--- src/rtl/pipeline_pkg.sv ---
// Shared pipeline definitions: opcode constants, fetch FSM states and instruction field positions.
// FETCH_RESET_VECTOR_EN adds the VEC_LO/VEC_HI reset-vector states.
package pipeline_pkg;

    localparam int unsigned OPC_MSB  = 15;
    localparam int unsigned OPC_LSB  = 7;
    localparam int unsigned RSRC_MSB = 6;
    localparam int unsigned RSRC_LSB = 4;
    localparam int unsigned RDST_MSB = 3;
    localparam int unsigned RDST_LSB = 1;

    localparam logic [8:0] OPC_NOP = 9'b000_00000;
    localparam logic [8:0] OPC_LDM = 9'b011_00010;
    localparam logic [8:0] OPC_LDD = 9'b011_00011;
    localparam logic [8:0] OPC_STD = 9'b011_00100;

`ifdef FETCH_RESET_VECTOR_EN
    typedef enum logic [1:0] {
        FETCH  = 2'd0,
        IMM    = 2'd1,
        VEC_LO = 2'd2,
        VEC_HI = 2'd3
    } fetch_state_t;
`else
    typedef enum logic [1:0] {
        FETCH = 2'd0,
        IMM   = 2'd1
    } fetch_state_t;
`endif

    typedef struct packed {
        logic [8:0] opcode;
        logic [2:0] rsrc;
        logic [2:0] rdst;
    } instr_fields_t;

    function automatic logic is_two_word(input logic [8:0] opc);
        return opc inside {OPC_LDM, OPC_LDD, OPC_STD};
    endfunction

endpackage

--- src/rtl/pc_reg.sv ---
// Program counter register with +1 incrementer and load mux; load wins over increment.
module pc_reg #(
    parameter logic [31:0] RESET_VAL = 32'h0000_0000
) (
    input  logic        clk,
    input  logic        rst_n,
    input  logic        en,
    input  logic        load,
    input  logic [31:0] load_value,
    output logic [31:0] pc,
    output logic [31:0] pc_plus1
);

    assign pc_plus1 = pc + 32'd1;

    always_ff @(posedge clk or negedge rst_n) begin
        if (!rst_n) begin
            pc <= RESET_VAL;
        end else if (load) begin
            pc <= load_value;
        end else if (en) begin
            pc <= pc_plus1;
        end
    end

endmodule

--- src/rtl/fetch_stage.sv ---
// Instruction fetch stage: one/two-word fetch FSM feeding the IF/ID register.
// FETCH_RESET_VECTOR_EN: reset fetches the start PC from memory words 0 and 1.
module fetch_stage
    import pipeline_pkg::*;
#(
    parameter logic [31:0] RESET_PC = 32'h0000_0000
) (
    input  logic        clk,
    input  logic        rst_n,
    input  logic        stall,
    input  logic        flush,
    input  logic        branch_taken,
    input  logic [31:0] branch_target,
    output logic [31:0] imem_addr,
    input  logic [15:0] imem_data,
    output logic        ifid_valid,
    output logic [8:0]  ifid_opcode,
    output logic [2:0]  ifid_rsrc,
    output logic [2:0]  ifid_rdst,
    output logic [15:0] ifid_imm,
    output logic [31:0] ifid_pc_next
);

`ifdef FETCH_RESET_VECTOR_EN
    localparam logic [31:0] PC_AT_RESET = 32'h0000_0000;
    localparam fetch_state_t STATE_AT_RESET = VEC_LO;
    logic [15:0] vec_lo;
    logic        vec_latch;
`else
    localparam logic [31:0] PC_AT_RESET = RESET_PC;
    localparam fetch_state_t STATE_AT_RESET = FETCH;
`endif

    fetch_state_t  state, state_next;
    instr_fields_t cur, held;
    logic          two_word;
    logic          pc_en, pc_load;
    logic [31:0]   pc, pc_plus1, pc_load_value;
    logic          ifid_bubble, ifid_one, ifid_two;
    logic          latch_word, clear_word;

    pc_reg #(
        .RESET_VAL(PC_AT_RESET)
    ) u_pc_reg (
        .clk       (clk),
        .rst_n     (rst_n),
        .en        (pc_en),
        .load      (pc_load),
        .load_value(pc_load_value),
        .pc        (pc),
        .pc_plus1  (pc_plus1)
    );

    assign imem_addr = pc;

    always_comb begin
        cur.opcode = imem_data[OPC_MSB:OPC_LSB];
        cur.rsrc   = imem_data[RSRC_MSB:RSRC_LSB];
        cur.rdst   = imem_data[RDST_MSB:RDST_LSB];
    end

    assign two_word = is_two_word(cur.opcode);

    always_ff @(posedge clk or negedge rst_n) begin
        if (!rst_n) begin
            state <= STATE_AT_RESET;
        end else begin
            state <= state_next;
        end
    end

    always_comb begin
        state_next = state;
        if (branch_taken) begin
            state_next = FETCH;
        end else begin
            case (state)
                FETCH:   if (!stall && two_word) state_next = IMM;
                IMM:     if (!stall) state_next = FETCH;
`ifdef FETCH_RESET_VECTOR_EN
                VEC_LO:  state_next = VEC_HI;
                VEC_HI:  state_next = FETCH;
`endif
                default: state_next = FETCH;
            endcase
        end
    end

    // Branch overrides everything; stall/flush only matter in FETCH and IMM.
    always_comb begin
        pc_en         = 1'b0;
        pc_load       = 1'b0;
        pc_load_value = branch_target;
        ifid_bubble   = 1'b0;
        ifid_one      = 1'b0;
        ifid_two      = 1'b0;
        latch_word    = 1'b0;
        clear_word    = 1'b0;
`ifdef FETCH_RESET_VECTOR_EN
        vec_latch     = 1'b0;
`endif
        if (branch_taken) begin
            pc_load     = 1'b1;
            ifid_bubble = 1'b1;
            clear_word  = 1'b1;
        end else begin
            case (state)
                FETCH: begin
                    if (!stall) begin
                        pc_en = 1'b1;
                        if (two_word) begin
                            latch_word  = 1'b1;
                            ifid_bubble = 1'b1;
                        end else if (flush) begin
                            ifid_bubble = 1'b1;
                        end else begin
                            ifid_one = 1'b1;
                        end
                    end else if (flush) begin
                        ifid_bubble = 1'b1;
                    end
                end
                IMM: begin
                    if (!stall) begin
                        pc_en = 1'b1;
                        if (flush) ifid_bubble = 1'b1;
                        else       ifid_two    = 1'b1;
                    end else if (flush) begin
                        ifid_bubble = 1'b1;
                    end
                end
`ifdef FETCH_RESET_VECTOR_EN
                VEC_LO: begin
                    pc_load       = 1'b1;
                    pc_load_value = 32'd1;
                    vec_latch     = 1'b1;
                end
                VEC_HI: begin
                    pc_load       = 1'b1;
                    pc_load_value = {imem_data, vec_lo};
                end
`endif
                default: ;
            endcase
        end
    end

    always_ff @(posedge clk or negedge rst_n) begin
        if (!rst_n) begin
            held <= '0;
        end else if (clear_word) begin
            held <= '0;
        end else if (latch_word) begin
            held <= cur;
        end
    end

`ifdef FETCH_RESET_VECTOR_EN
    always_ff @(posedge clk or negedge rst_n) begin
        if (!rst_n) begin
            vec_lo <= '0;
        end else if (vec_latch) begin
            vec_lo <= imem_data;
        end
    end
`endif

    always_ff @(posedge clk or negedge rst_n) begin
        if (!rst_n) begin
            ifid_valid   <= 1'b0;
            ifid_opcode  <= OPC_NOP;
            ifid_rsrc    <= '0;
            ifid_rdst    <= '0;
            ifid_imm     <= '0;
            ifid_pc_next <= '0;
        end else if (ifid_bubble) begin
            ifid_valid   <= 1'b0;
            ifid_opcode  <= OPC_NOP;
            ifid_rsrc    <= '0;
            ifid_rdst    <= '0;
            ifid_imm     <= '0;
            ifid_pc_next <= '0;
        end else if (ifid_one) begin
            ifid_valid   <= 1'b1;
            ifid_opcode  <= cur.opcode;
            ifid_rsrc    <= cur.rsrc;
            ifid_rdst    <= cur.rdst;
            ifid_imm     <= '0;
            ifid_pc_next <= pc_plus1;
        end else if (ifid_two) begin
            ifid_valid   <= 1'b1;
            ifid_opcode  <= held.opcode;
            ifid_rsrc    <= held.rsrc;
            ifid_rdst    <= held.rdst;
            ifid_imm     <= imem_data;
            ifid_pc_next <= pc_plus1;
        end
    end

endmodule

--- config.mk ---
export PLATFORM = asap7
export DESIGN_NAME = fetch_stage
export DESIGN_NICKNAME = d
export VERILOG_FILES = /design/src/rtl/pipeline_pkg.sv /design/src/rtl/pc_reg.sv /design/src/rtl/fetch_stage.sv
export SDC_FILE = /design/constraint.sdc
export NUM_CORES = 1
export LEC_CHECK = 0
export BUFFER_PORTS_ARGS = -buffer_cell BUFx4_ASAP7_75t_R
export CAP_MARGIN = 25
export CORE_ASPECT_RATIO = 1.2
export CORE_MARGIN = 1
export CORE_UTILIZATION = 45
export CORNER = TC
export DETAILED_ROUTE_END_ITERATION = 6
export PLACE_DENSITY = 0.77
export SLEW_MARGIN = 30
export SYNTH_ARGS = -nofsm -noshare
export SYNTH_HDL_FRONTEND = slang
export SYNTH_SLANG_ARGS = --single-unit
--- constraint.sdc ---
# times in ps, capacitances in fF
create_clock -name clk -period 290 [get_ports clk]
set_input_delay 87 -clock clk [delete_from_list [all_inputs] [get_ports clk]]
set_output_delay 87 -clock clk [all_outputs]
set_load 2 [all_outputs]
==> impl_metrics.csv, run 1 <==
group,metric,value,unit
cts,cts_tree,"done",
synthesis,yosysSeqAreaShare,49.6,%
die,core,186,um2
global_routing,grt_max_degree,47,
die,die_h,17.1,um
detailed_routing,via_per_inst,7.06,
pwr,p_total,0.848,mW
cts,clkSinkCount,112,
worst_setup_path,crit_chain,"OR4x2 -> OR4x1 -> OR5x1 -> OAI21x1 -> AO221x1",
synthesis,syn_area,85.6,um2
layout,diodes,0,
layout,fin_cells,1070,
worst_setup_path,crit_type,"flop to flop",
detailed_routing,avgRoutedWirePerCell,2.15,um
sta,finalClockSkew,7.33,ps
cts,cts.htree.levels,3,
sta,worst_pin_slew,123,ps
cts,clk_pin_slew_worst_paths,34,ps
placement,dpl-instance-area,113,um2
detailed_routing,wl_m2,709,um
sta,setup_viol,34,
outcome,violations,"setup timing",
global_routing,grt.overflow.total,0,
die,rows,55,
synthesis,synthCells,598,
run,cap_violations,0,
layout,stdcell_area,121,um2
synthesis,ys_warn_count,1,
cts,numCtsBuffers,9,
worst_setup_path,start_kind,"flop",
worst_setup_path,cp-end-kind,"flop",
detailed_routing,m4WireLength,304,um
layout,area_delta_synth_final,41.6,%
outcome,status,"complete, but fails checks",
synthesis,synth.distinct_cells,30,
detailed_routing,wirelength,2300,um
pwr,p_per_area,7000,nW/um2
placement,hpwlAfterDp,1660,um
die,start_util,46.0,%
worst_setup_path,critPathTopFamily,"simple AND/OR/NAND/NOR gates",
worst_setup_path,worstPathArrival,363,ps
synthesis,yosysTopAreaCell,"DFFASRHQNx1",
die,io_pins,149,
layout,final_common_cell,"BUFx4",
worst_setup_path,cp_num_cells,5,
worst_setup_path,path_max_fanout,6,
layout,final_nets,1008,
placement,gp_congestion,0.543,
min_path,hold_class,"input port to async pin",
worst_setup_path,worst-r2r-setup-slack,-21,ps
global_routing,grt_pass1_vias,6730,
synthesis,synth_area_leaders,"DFFASRHQNx1, AO32x1, INVx1, OA211x2, AO221x1",
sta,finalWorstSetupSlack,-20.5,ps
pwr,p_leak,98.6,nW
synthesis,ys_ff_latch,112,
placement,port_buffers,148,
detailed_routing,dr.pass1.iters,4,
layout,utilization,65.1,%
cts,clk_path_buf_depth,2,
layout,multi_input_comb_area,34.2,um2
worst_setup_path,required,343,ps
sta,layout_min_cycle_time,311,ps
synthesis,synth_top_area_share,49.6,%
cts,cts_hold_buf,0,
worst_setup_path,worst_path_max_delay_cell,"DFFASRHQNx1",
sta,hold_violations,0,
layout,drive_above_1_share,42.6,%
synthesis,synth_area_per_cell,0.143,um2
die,die_w,14.6,um
detailed_routing,drt_iter0_markers,207,
detailed_routing,drc_errors,0,
sta,period_share,107,%
worst_setup_path,r2r_cells,5,
detailed_routing,wl_m3,1230,um
worst_setup_path,path_buf_inv,0,
detailed_routing,vias,7558,
sta,relSlewSlack,61.4,%
sta,max_freq,3220,MHz
worst_setup_path,cp_slowest_stage_delay,74,ps
layout,fillCellCount,934,
global_routing,grt_pass1_wl,3480,um
detailed_routing,ant_nets,0,
global_routing,grt_usage,10.9,%
sta,drv_slew,0,
layout,most-common-layout-cells,"BUFx4, BUFx3, DFFASRHQNx1, TIEHIx1, INVx1",
placement,dp.cells,1000,
cts,cts-root-buf,"BUFx4",
worst_setup_path,worstReg2RegEnd,"u_pc_reg.pc[27]$_DFFE_PN0P_",
layout,regArea,42.5,um2
pwr,ir_drop,2.53,mV
sta,rsz0062_at_grt,"yes",
worst_setup_path,rr_startpoint,"u_pc_reg.pc[4]$_DFFE_PN0P_",
die,dieArea,250,um2
placement,dp_slack,-22.7,ps
cts,clk-insertion-delay-late,70,ps
## how the worst max path moves through the flow
| stage | from | to |
|---|---|---|
| 2_1_floorplan | u_pc_reg.pc[4]$_DFFE_PN0P_ | u_pc_reg.pc[23]$_DFFE_PN0P_ |
| 3_3_place_gp | imem_data[10] | ifid_pc_next[17]$_DFFE_PN0P_ |
| 3_5_place_dp | imem_data[15] | ifid_pc_next[12]$_DFFE_PN0P_ |
| 4_1_cts | u_pc_reg.pc[4]$_DFFE_PN0P_ | u_pc_reg.pc[27]$_DFFE_PN0P_ |
| 5_1_grt | u_pc_reg.pc[4]$_DFFE_PN0P_ | u_pc_reg.pc[27]$_DFFE_PN0P_ |
| 6_report | u_pc_reg.pc[4]$_DFFE_PN0P_ | u_pc_reg.pc[27]$_DFFE_PN0P_ |
## metal layers
| metal | global-route usage [%] | up-vias | share of wire, % |
|---|---|---|---|
| M7 | 0 | - | 0 |
| M6 | 0 | 0 | 0 |
| M5 | 2.96 | 2 | 2.8 |
| M4 | 3.38 | 79 | 13 |
| M3 | 23.6 | 658 | 53 |
| M2 | 23.2 | 4116 | 31 |
| M1 | - | 2703 | - |
## cell families after synthesis
logic type,after synthesis,synth area share [%]
DFF,112,49.6
AOI/OAI and AO/OA,160,21.7
other,1,0.0511
and+or+nand+nor,145,15.7
buffers and inverters,168,10.7
xor gates and xnor gates,12,2.27
## layout make-up
type | instances | area share (%)
inverters | 120 | 4.79
clock inverters | 5 | 0.614
multi-input cells | 318 | 28.2
clock buffers | 11 | 1.10
repair buffers | 282 | 23.6
tie cells | 112 | 4.04
flip-flops and latches | 112 | 35.0
well taps | 110 | 2.65
## synth_stat cells, drive strengths merged
| cell | count |
|---|---|
| AND2 | 17 |
| AND3 | 28 |
| AO21 | 25 |
| AO22 | 5 |
| AO221 | 21 |
| AO32 | 51 |
| AOI21 | 3 |
| AOI221 | 1 |
| BUF | 48 |
| DFFASRHQN | 112 |
| INV | 120 |
| NAND2 | 24 |
| NOR2 | 6 |
| NOR3 | 1 |
| OA21 | 11 |
| OA211 | 28 |
| OAI21 | 15 |
| OR2 | 9 |
| OR3 | 27 |
| OR4 | 22 |
| OR5 | 11 |
| TIEHI | 1 |
| XNOR2 | 10 |
| XOR2 | 2 |
## report_power, final
group	internal (mW)	switching, mW	leakage, nW
Sequential	0.309	0.0104	17.0
Clock	0.0968	0.165	2.37
Combinational	0.139	0.127	79.2
## stage by stage
stage          hold WS (ps)  TNS [ps]
2_1_floorplan          61.7      -564
3_3_place_gp           63.3     -1098
3_5_place_dp           64.3     -1105
4_1_cts                30.4      -206
5_1_grt                25.8      -562
6_report               26.0      -377
## repair_timing
| action | in CTS | in global routing |
|---|---|---|
| resized for setup | 27 | 49 |
| hold endpoints to repair | 0 | 0 |
| gates cloned | 1 | 0 |
| endpoints found under the setup margin | 51 | 64 |
| pin swaps | 16 | 20 |
| setup buffers | 18 | 37 |
(Power assumes the default switching activity.)
==> run 2, diff against run 1 <==
GPL_TIMING_DRIVEN = 0   (was unset)
PLACE_DENSITY = 0.74   (was 0.77)
clock period = 310 ps   (was 290 ps; I/O delays follow)
==> run 2 against run 1 <==
  * The flow still finishes with violations (setup timing)
  * Final cell count is 4.6% lower
  * Critical path depth stayed put
  * Clock power is 21% lower
  * Sequential share of layout area is 2.0 points higher
  * Worst hold slack better by 0.29 ps
  * Core utilization is 3.5 points lower
  * Power is 15% lower
  * Via count is 2.7% lower
  * Critical path type unchanged
  * Critical endpoint is now ifid_pc_next[27]$_DFFE_PN0P_
  * Largest power group unchanged
==> impl_metrics.csv, run 2 (same netlist as run 1, synthesis figures left out) <==
group,metric,value,unit
outcome,status,"complete, but fails checks",
worst_setup_path,critPathTopFamily,"simple AND/OR/NAND/NOR gates",
global_routing,grt_usage,11.2,%
die,die_h,17.1,um
die,dieArea,250,um2
detailed_routing,vias,7353,
layout,regArea,42.5,um2
detailed_routing,dr.pass1.iters,4,
layout,drive_above_1_share,36.7,%
worst_setup_path,worst-r2r-setup-slack,-16,ps
sta,period_share,105,%
worst_setup_path,worstPathArrival,378,ps
worst_setup_path,start_kind,"flop",
global_routing,grt_pass1_vias,6621,
detailed_routing,wl_m2,748,um
sta,setup_viol,17,
layout,multi_input_comb_area,34.2,um2
detailed_routing,drc_errors,0,
sta,layout_min_cycle_time,326,ps
sta,finalClockSkew,6.51,ps
worst_setup_path,path_max_fanout,6,
run,cap_violations,0,
pwr,ir_drop,2.43,mV
detailed_routing,wl_m3,1230,um
global_routing,grt.overflow.total,0,
cts,cts_hold_buf,0,
sta,finalWorstSetupSlack,-15.7,ps
detailed_routing,drt_iter0_markers,178,
pwr,p_total,0.717,mW
sta,worst_pin_slew,92.0,ps
detailed_routing,m4WireLength,279,um
worst_setup_path,worst_path_max_delay_cell,"DFFASRHQNx1",
pwr,p_leak,89.2,nW
sta,max_freq,3070,MHz
die,die_w,14.6,um
worst_setup_path,cp-end-kind,"flop",
sta,hold_violations,0,
worst_setup_path,path_buf_inv,0,
die,io_pins,149,
detailed_routing,wirelength,2340,um
global_routing,grt_pass1_wl,3520,um
worst_setup_path,cp_slowest_stage_delay,82,ps
cts,numCtsBuffers,9,
die,rows,55,
layout,diodes,0,
worst_setup_path,required,362,ps
cts,cts.htree.levels,3,
placement,port_buffers,147,
placement,gp_congestion,0.547,
cts,clk_pin_slew_worst_paths,30,ps
layout,area_delta_synth_final,33.9,%
sta,relSlewSlack,71.3,%
min_path,hold_class,"input port to async pin",
placement,hpwlAfterDp,1710,um
cts,clk-insertion-delay-late,69,ps
cts,cts-root-buf,"BUFx4",
cts,cts_tree,"done",
sta,fin_hold_ws,26.3,ps
detailed_routing,via_per_inst,7.20,
die,core,186,um2
layout,final_nets,959,
global_routing,grt_max_degree,113,
pwr,p_per_area,6260,nW/um2
cts,clk_path_buf_depth,2,
layout,fillCellCount,1015,
sta,drv_slew,0,
die,start_util,46.0,%
worst_setup_path,crit_top_cell,"OR4x1",
outcome,violations,"setup timing",
detailed_routing,avgRoutedWirePerCell,2.29,um
worst_setup_path,crit_chain,"OR4x1 -> OR4x1 -> OR5x1 -> OAI21x1 -> AO32x1",
worst_setup_path,crit_type,"flop to flop",
detailed_routing,dr.max_layer_used,"M5",
layout,final_common_cell,"BUFx4",
cts,clkSinkCount,112,
detailed_routing,ant_nets,0,
sta,rsz0062_at_grt,"yes",
layout,most-common-layout-cells,"BUFx4, INVx1, DFFASRHQNx1, TIEHIx1, AO32x1",
[run 2: through the flow]
stage | util, % | setup TNS, ps | worst slack, ps | instances | area [um2]
2_1_floorplan | - | -89.4 | -13.7 | 709 | 90.4
3_3_place_gp | 58.4 | -2861 | -50.1 | 966 | 109
3_5_place_dp | 58.4 | -2909 | -50.7 | 966 | 109
4_1_cts | 60.8 | -249 | -25.0 | 1012 | 113
5_1_grt | 61.6 | -277 | -21.3 | 1021 | 115
6_report | 61.6 | -135 | -15.7 | 1021 | 115
[run 2: report_power, final]
| part | internal, mW | leakage (nW) | switching [mW] |
|---|---|---|---|
| Sequential | 0.289 | 17.0 | 0.0131 |
| Clock | 0.0694 | 1.58 | 0.138 |
| Combinational | 0.102 | 70.5 | 0.105 |
[run 2: per-layer routing]
layer | vias to the layer above | GRT usage, %
M1 | 2603 | -
M2 | 4069 | 23.8
M3 | 590 | 24.5
M4 | 91 | 3.46
M5 | 0 | 2.69
M6 | 0 | 0
M7 | - | 0
[run 2: cell type report]
cell class | instances | share of cell area, %
tie cells | 112 | 4.28
well taps | 110 | 2.80
multi-input cells | 317 | 29.8
clock inverters | 3 | 0.191
clock buffers | 13 | 1.06
repair buffers | 190 | 17.1
inverters | 120 | 4.63
flip-flops and latches | 112 | 37.1
plain buffers | 44 | 3.04
[run 2: repair_timing]
item	CTS	global route
pin swaps	28	26
setup endpoints to repair	37	52
setup buffers	30	11
resized for setup	11	8
[run 2: final timing paths]
kind,startpoint,endpoint,depth (start not counted)
min in group clk,branch_target[5],u_pc_reg.pc[5]$_DFFE_PN0P_,2
worst max register to register,u_pc_reg.pc[1]$_DFFE_PN0P_,ifid_pc_next[27]$_DFFE_PN0P_,5
worst min register to register,held[14]$_DFFE_PN0P_,held[14]$_DFFE_PN0P_,2
worst max-delay path,u_pc_reg.pc[1]$_DFFE_PN0P_,ifid_pc_next[27]$_DFFE_PN0P_,5
max in group asynchronous,rst_n,u_pc_reg.pc[20]$_DFFE_PN0P_,2
worst min-delay path,rst_n,ifid_imm[8]$_DFFE_PN0P_,1
==> run 3, diff against run 2 <==
CORE_UTILIZATION = 30   (was 45)
CTS_CLUSTER_SIZE = 14   (was unset)
PLACE_DENSITY = 0.56   (was 0.74)
==> run 3 against run 2 <==
  * The run still ends with setup timing unresolved
  * Largest cell class unchanged
  * Cell area grew 2.3%
  * Sequential share of layout area fell by 0.82 points
  * Clock skew grew 0.50 ps
  * Global-route usage fell by 2.3 points
  * Critical endpoint is now ifid_pc_next[28]$_DFFE_PN0P_
  * Register-to-register slack worse by 3 ps
  * Power rose by 8.1%
  * Flip-flop and latch count stayed put
==> impl_metrics.csv, run 3 (same netlist as run 1, synthesis figures left out) <==
group,metric,value,unit
outcome,status,"complete, but fails checks",
outcome,violations,"setup timing",
pwr,p_per_area,6610,nW/um2
layout,multi_input_comb_area,34.3,um2
detailed_routing,drc_errors,0,
pwr,p_leak,91.7,nW
layout,regArea,42.5,um2
worst_setup_path,worstPathArrival,381,ps
worst_setup_path,worstReg2RegEnd,"ifid_pc_next[28]$_DFFE_PN0P_",
worst_setup_path,endpoint,"ifid_pc_next[28]$_DFFE_PN0P_",
die,core,283,um2
placement,gp_congestion,0.546,
sta,period_share,106,%
pwr,p_total,0.775,mW
run,cap_violations,0,
pwr,switching_share,35.8,%
pwr,comb_power_share,28.2,%
pwr,ir_drop,2.50,mV
min_path,hold_class,"input port to async pin",
worst_setup_path,required,362,ps
die,dieArea,357,um2
sta,max_freq,3040,MHz
die,die_h,20.5,um
die,rows,68,
worst_setup_path,cp-end-kind,"flop",
placement,dpl-instance-area,110,um2
placement,hpwlAfterDp,1920,um
detailed_routing,drt_iter0_markers,206,
detailed_routing,wirelength,2640,um
sta,finalClockSkew,7.01,ps
detailed_routing,vias,7343,
worst_setup_path,start_kind,"flop",
sta,rsz0062_at_grt,"yes",
pwr,clockPowerShare,32.6,%
worst_setup_path,path_max_fanout,8,
layout,utilization,41.5,%
die,die_w,17.4,um
cts,cts-root-buf,"BUFx4",
layout,diodes,0,
worst_setup_path,r2r_cells,6,
sta,drv_slew,0,
sta,layout_min_cycle_time,329,ps
global_routing,grt_usage,8.85,%
sta,finalWorstSetupSlack,-18.9,ps
cts,cts_tree,"done",
cts,clk-insertion-delay-late,72,ps
layout,drive_above_1_share,38.2,%
global_routing,grt_pass1_vias,6400,
layout,area_delta_synth_final,36.9,%
cts,clk_pin_slew_worst_paths,36,ps
worst_setup_path,crit_type,"flop to flop",
layout,most-common-layout-cells,"BUFx4, INVx1, DFFASRHQNx1, TIEHIx1, AO32x1",
detailed_routing,avgRoutedWirePerCell,2.51,um
detailed_routing,via_per_inst,6.96,
cts,cts.htree.levels,3,
worst_setup_path,worst-r2r-setup-slack,-19,ps
layout,final_nets,967,
pwr,intPower,0.497,mW
layout,final_common_cell,"BUFx4",
sta,worst_pin_slew,95.1,ps
layout,stdcell_area,117,um2
detailed_routing,dr.pass1.iters,4,
pwr,p_switching,0.277,mW
global_routing,grt.overflow.total,0,
cts,numCtsBuffers,9,
global_routing,grt_max_degree,49,
global_routing,grt_pass1_wl,3820,um
worst_setup_path,cp-startpoint,"u_pc_reg.pc[1]$_DFFE_PN0P_",
sta,relSlewSlack,70.3,%
sta,finalSetupTns,-213,ps
cts,clkSinkCount,112,
die,io_pins,149,
detailed_routing,ant_nets,0,
pwr,power.sequential.fraction,39.2,%
cts,clk_path_buf_depth,2,
worst_setup_path,rr_startpoint,"u_pc_reg.pc[1]$_DFFE_PN0P_",
placement,port_buffers,147,
sta,hold_violations,0,
die,start_util,30.3,%
sta,setup_viol,22,
layout,fillCellCount,1494,
run 3: cell count changes in the layout (fill, tap and decap cells not counted), moves of 3 or more:
cell / before / now
INVx2: 2 / 6
INVx1: 117 / 112
BUFx6f: 7 / 10
BUFx3: 41 / 45
BUFx4: 155 / 151
INVx3: 4 / 1
run 3: worst max-delay path, cell delays in order (launching register included):
cell and delay (ps):
DFFASRHQNx1 84, OR4x1 57, OR3x2 45, BUFx6f 24, OR5x1 52, NAND2x1 20, AO32x1 25
run 3: worst min-delay path by stage:
| stage | from | endpoint | slack, ps | cells past startpoint |
|---|---|---|---|---|
| after detailed placement | held[14]$_DFFE_PN0P_ | held[14]$_DFFE_PN0P_ | 64 | 2 |
| after global placement | held[10]$_DFFE_PN0P_ | held[10]$_DFFE_PN0P_ | 63 | 2 |
| after CTS | rst_n | ifid_pc_next[24]$_DFFE_PN0P_ | 18 | 1 |
| after global routing | rst_n | ifid_pc_next[23]$_DFFE_PN0P_ | 16 | 1 |
| after floorplan | held[10]$_DFFE_PN0P_ | held[10]$_DFFE_PN0P_ | 62 | 2 |
| final | rst_n | ifid_pc_next[24]$_DFFE_PN0P_ | 20 | 1 |
run 3: area by class of cell:
class | instances | share of cell area [%]
Tie cell | 112 | 4.18
Tap cell | 136 | 3.39
Buffer | 44 | 3.05
Clock buffer | 12 | 1.28
Sequential cell | 112 | 36.2
Timing Repair Buffer | 198 | 17.6
Multi-Input combinational cell | 317 | 29.3
Inverter | 120 | 4.63
Clock inverter | 4 | 0.348
run 3: routing by layer:
layer | share of wire (%) | vias to the layer above | routed length (um) | GRT usage (%)
M1 | - | 2618 | - | -
M2 | 36 | 4167 | 961 | 19.3
M3 | 51 | 484 | 1350 | 19.0
M4 | 10 | 74 | 264 | 2.72
M5 | 2.6 | 0 | 68 | 1.92
M6 | 0 | 0 | 0 | 0
M7 | 0 | - | 0 | 0
run 3: timing repair:
action / in CTS / in global routing
setup endpoints to repair: 51 / 56
setup buffers: 30 / 19
pin swaps: 31 / 22
resized for setup: 16 / 23
hold buffers: 0 / 0
run 3: power by group through the flow:
stage               Clock (mW)  Sequential, mW  Combinational (mW)
floorplan                    0           0.313               0.110
finish                   0.253           0.303               0.218
CTS                      0.257           0.303               0.207
global placement             0           0.316               0.187
global route             0.269           0.304               0.228
detailed placement           0           0.316               0.191
run 3: per-stage QoR:
stage	hold WS, ps	worst slack (ps)	cells
6_report	20.3	-18.9	1055
5_1_grt	16.3	-27.0	1055
4_1_cts	18.5	-24.7	1040
3_5_place_dp	63.9	-54.3	994
3_3_place_gp	63.3	-56.5	992
2_1_floorplan	61.7	-13.7	709
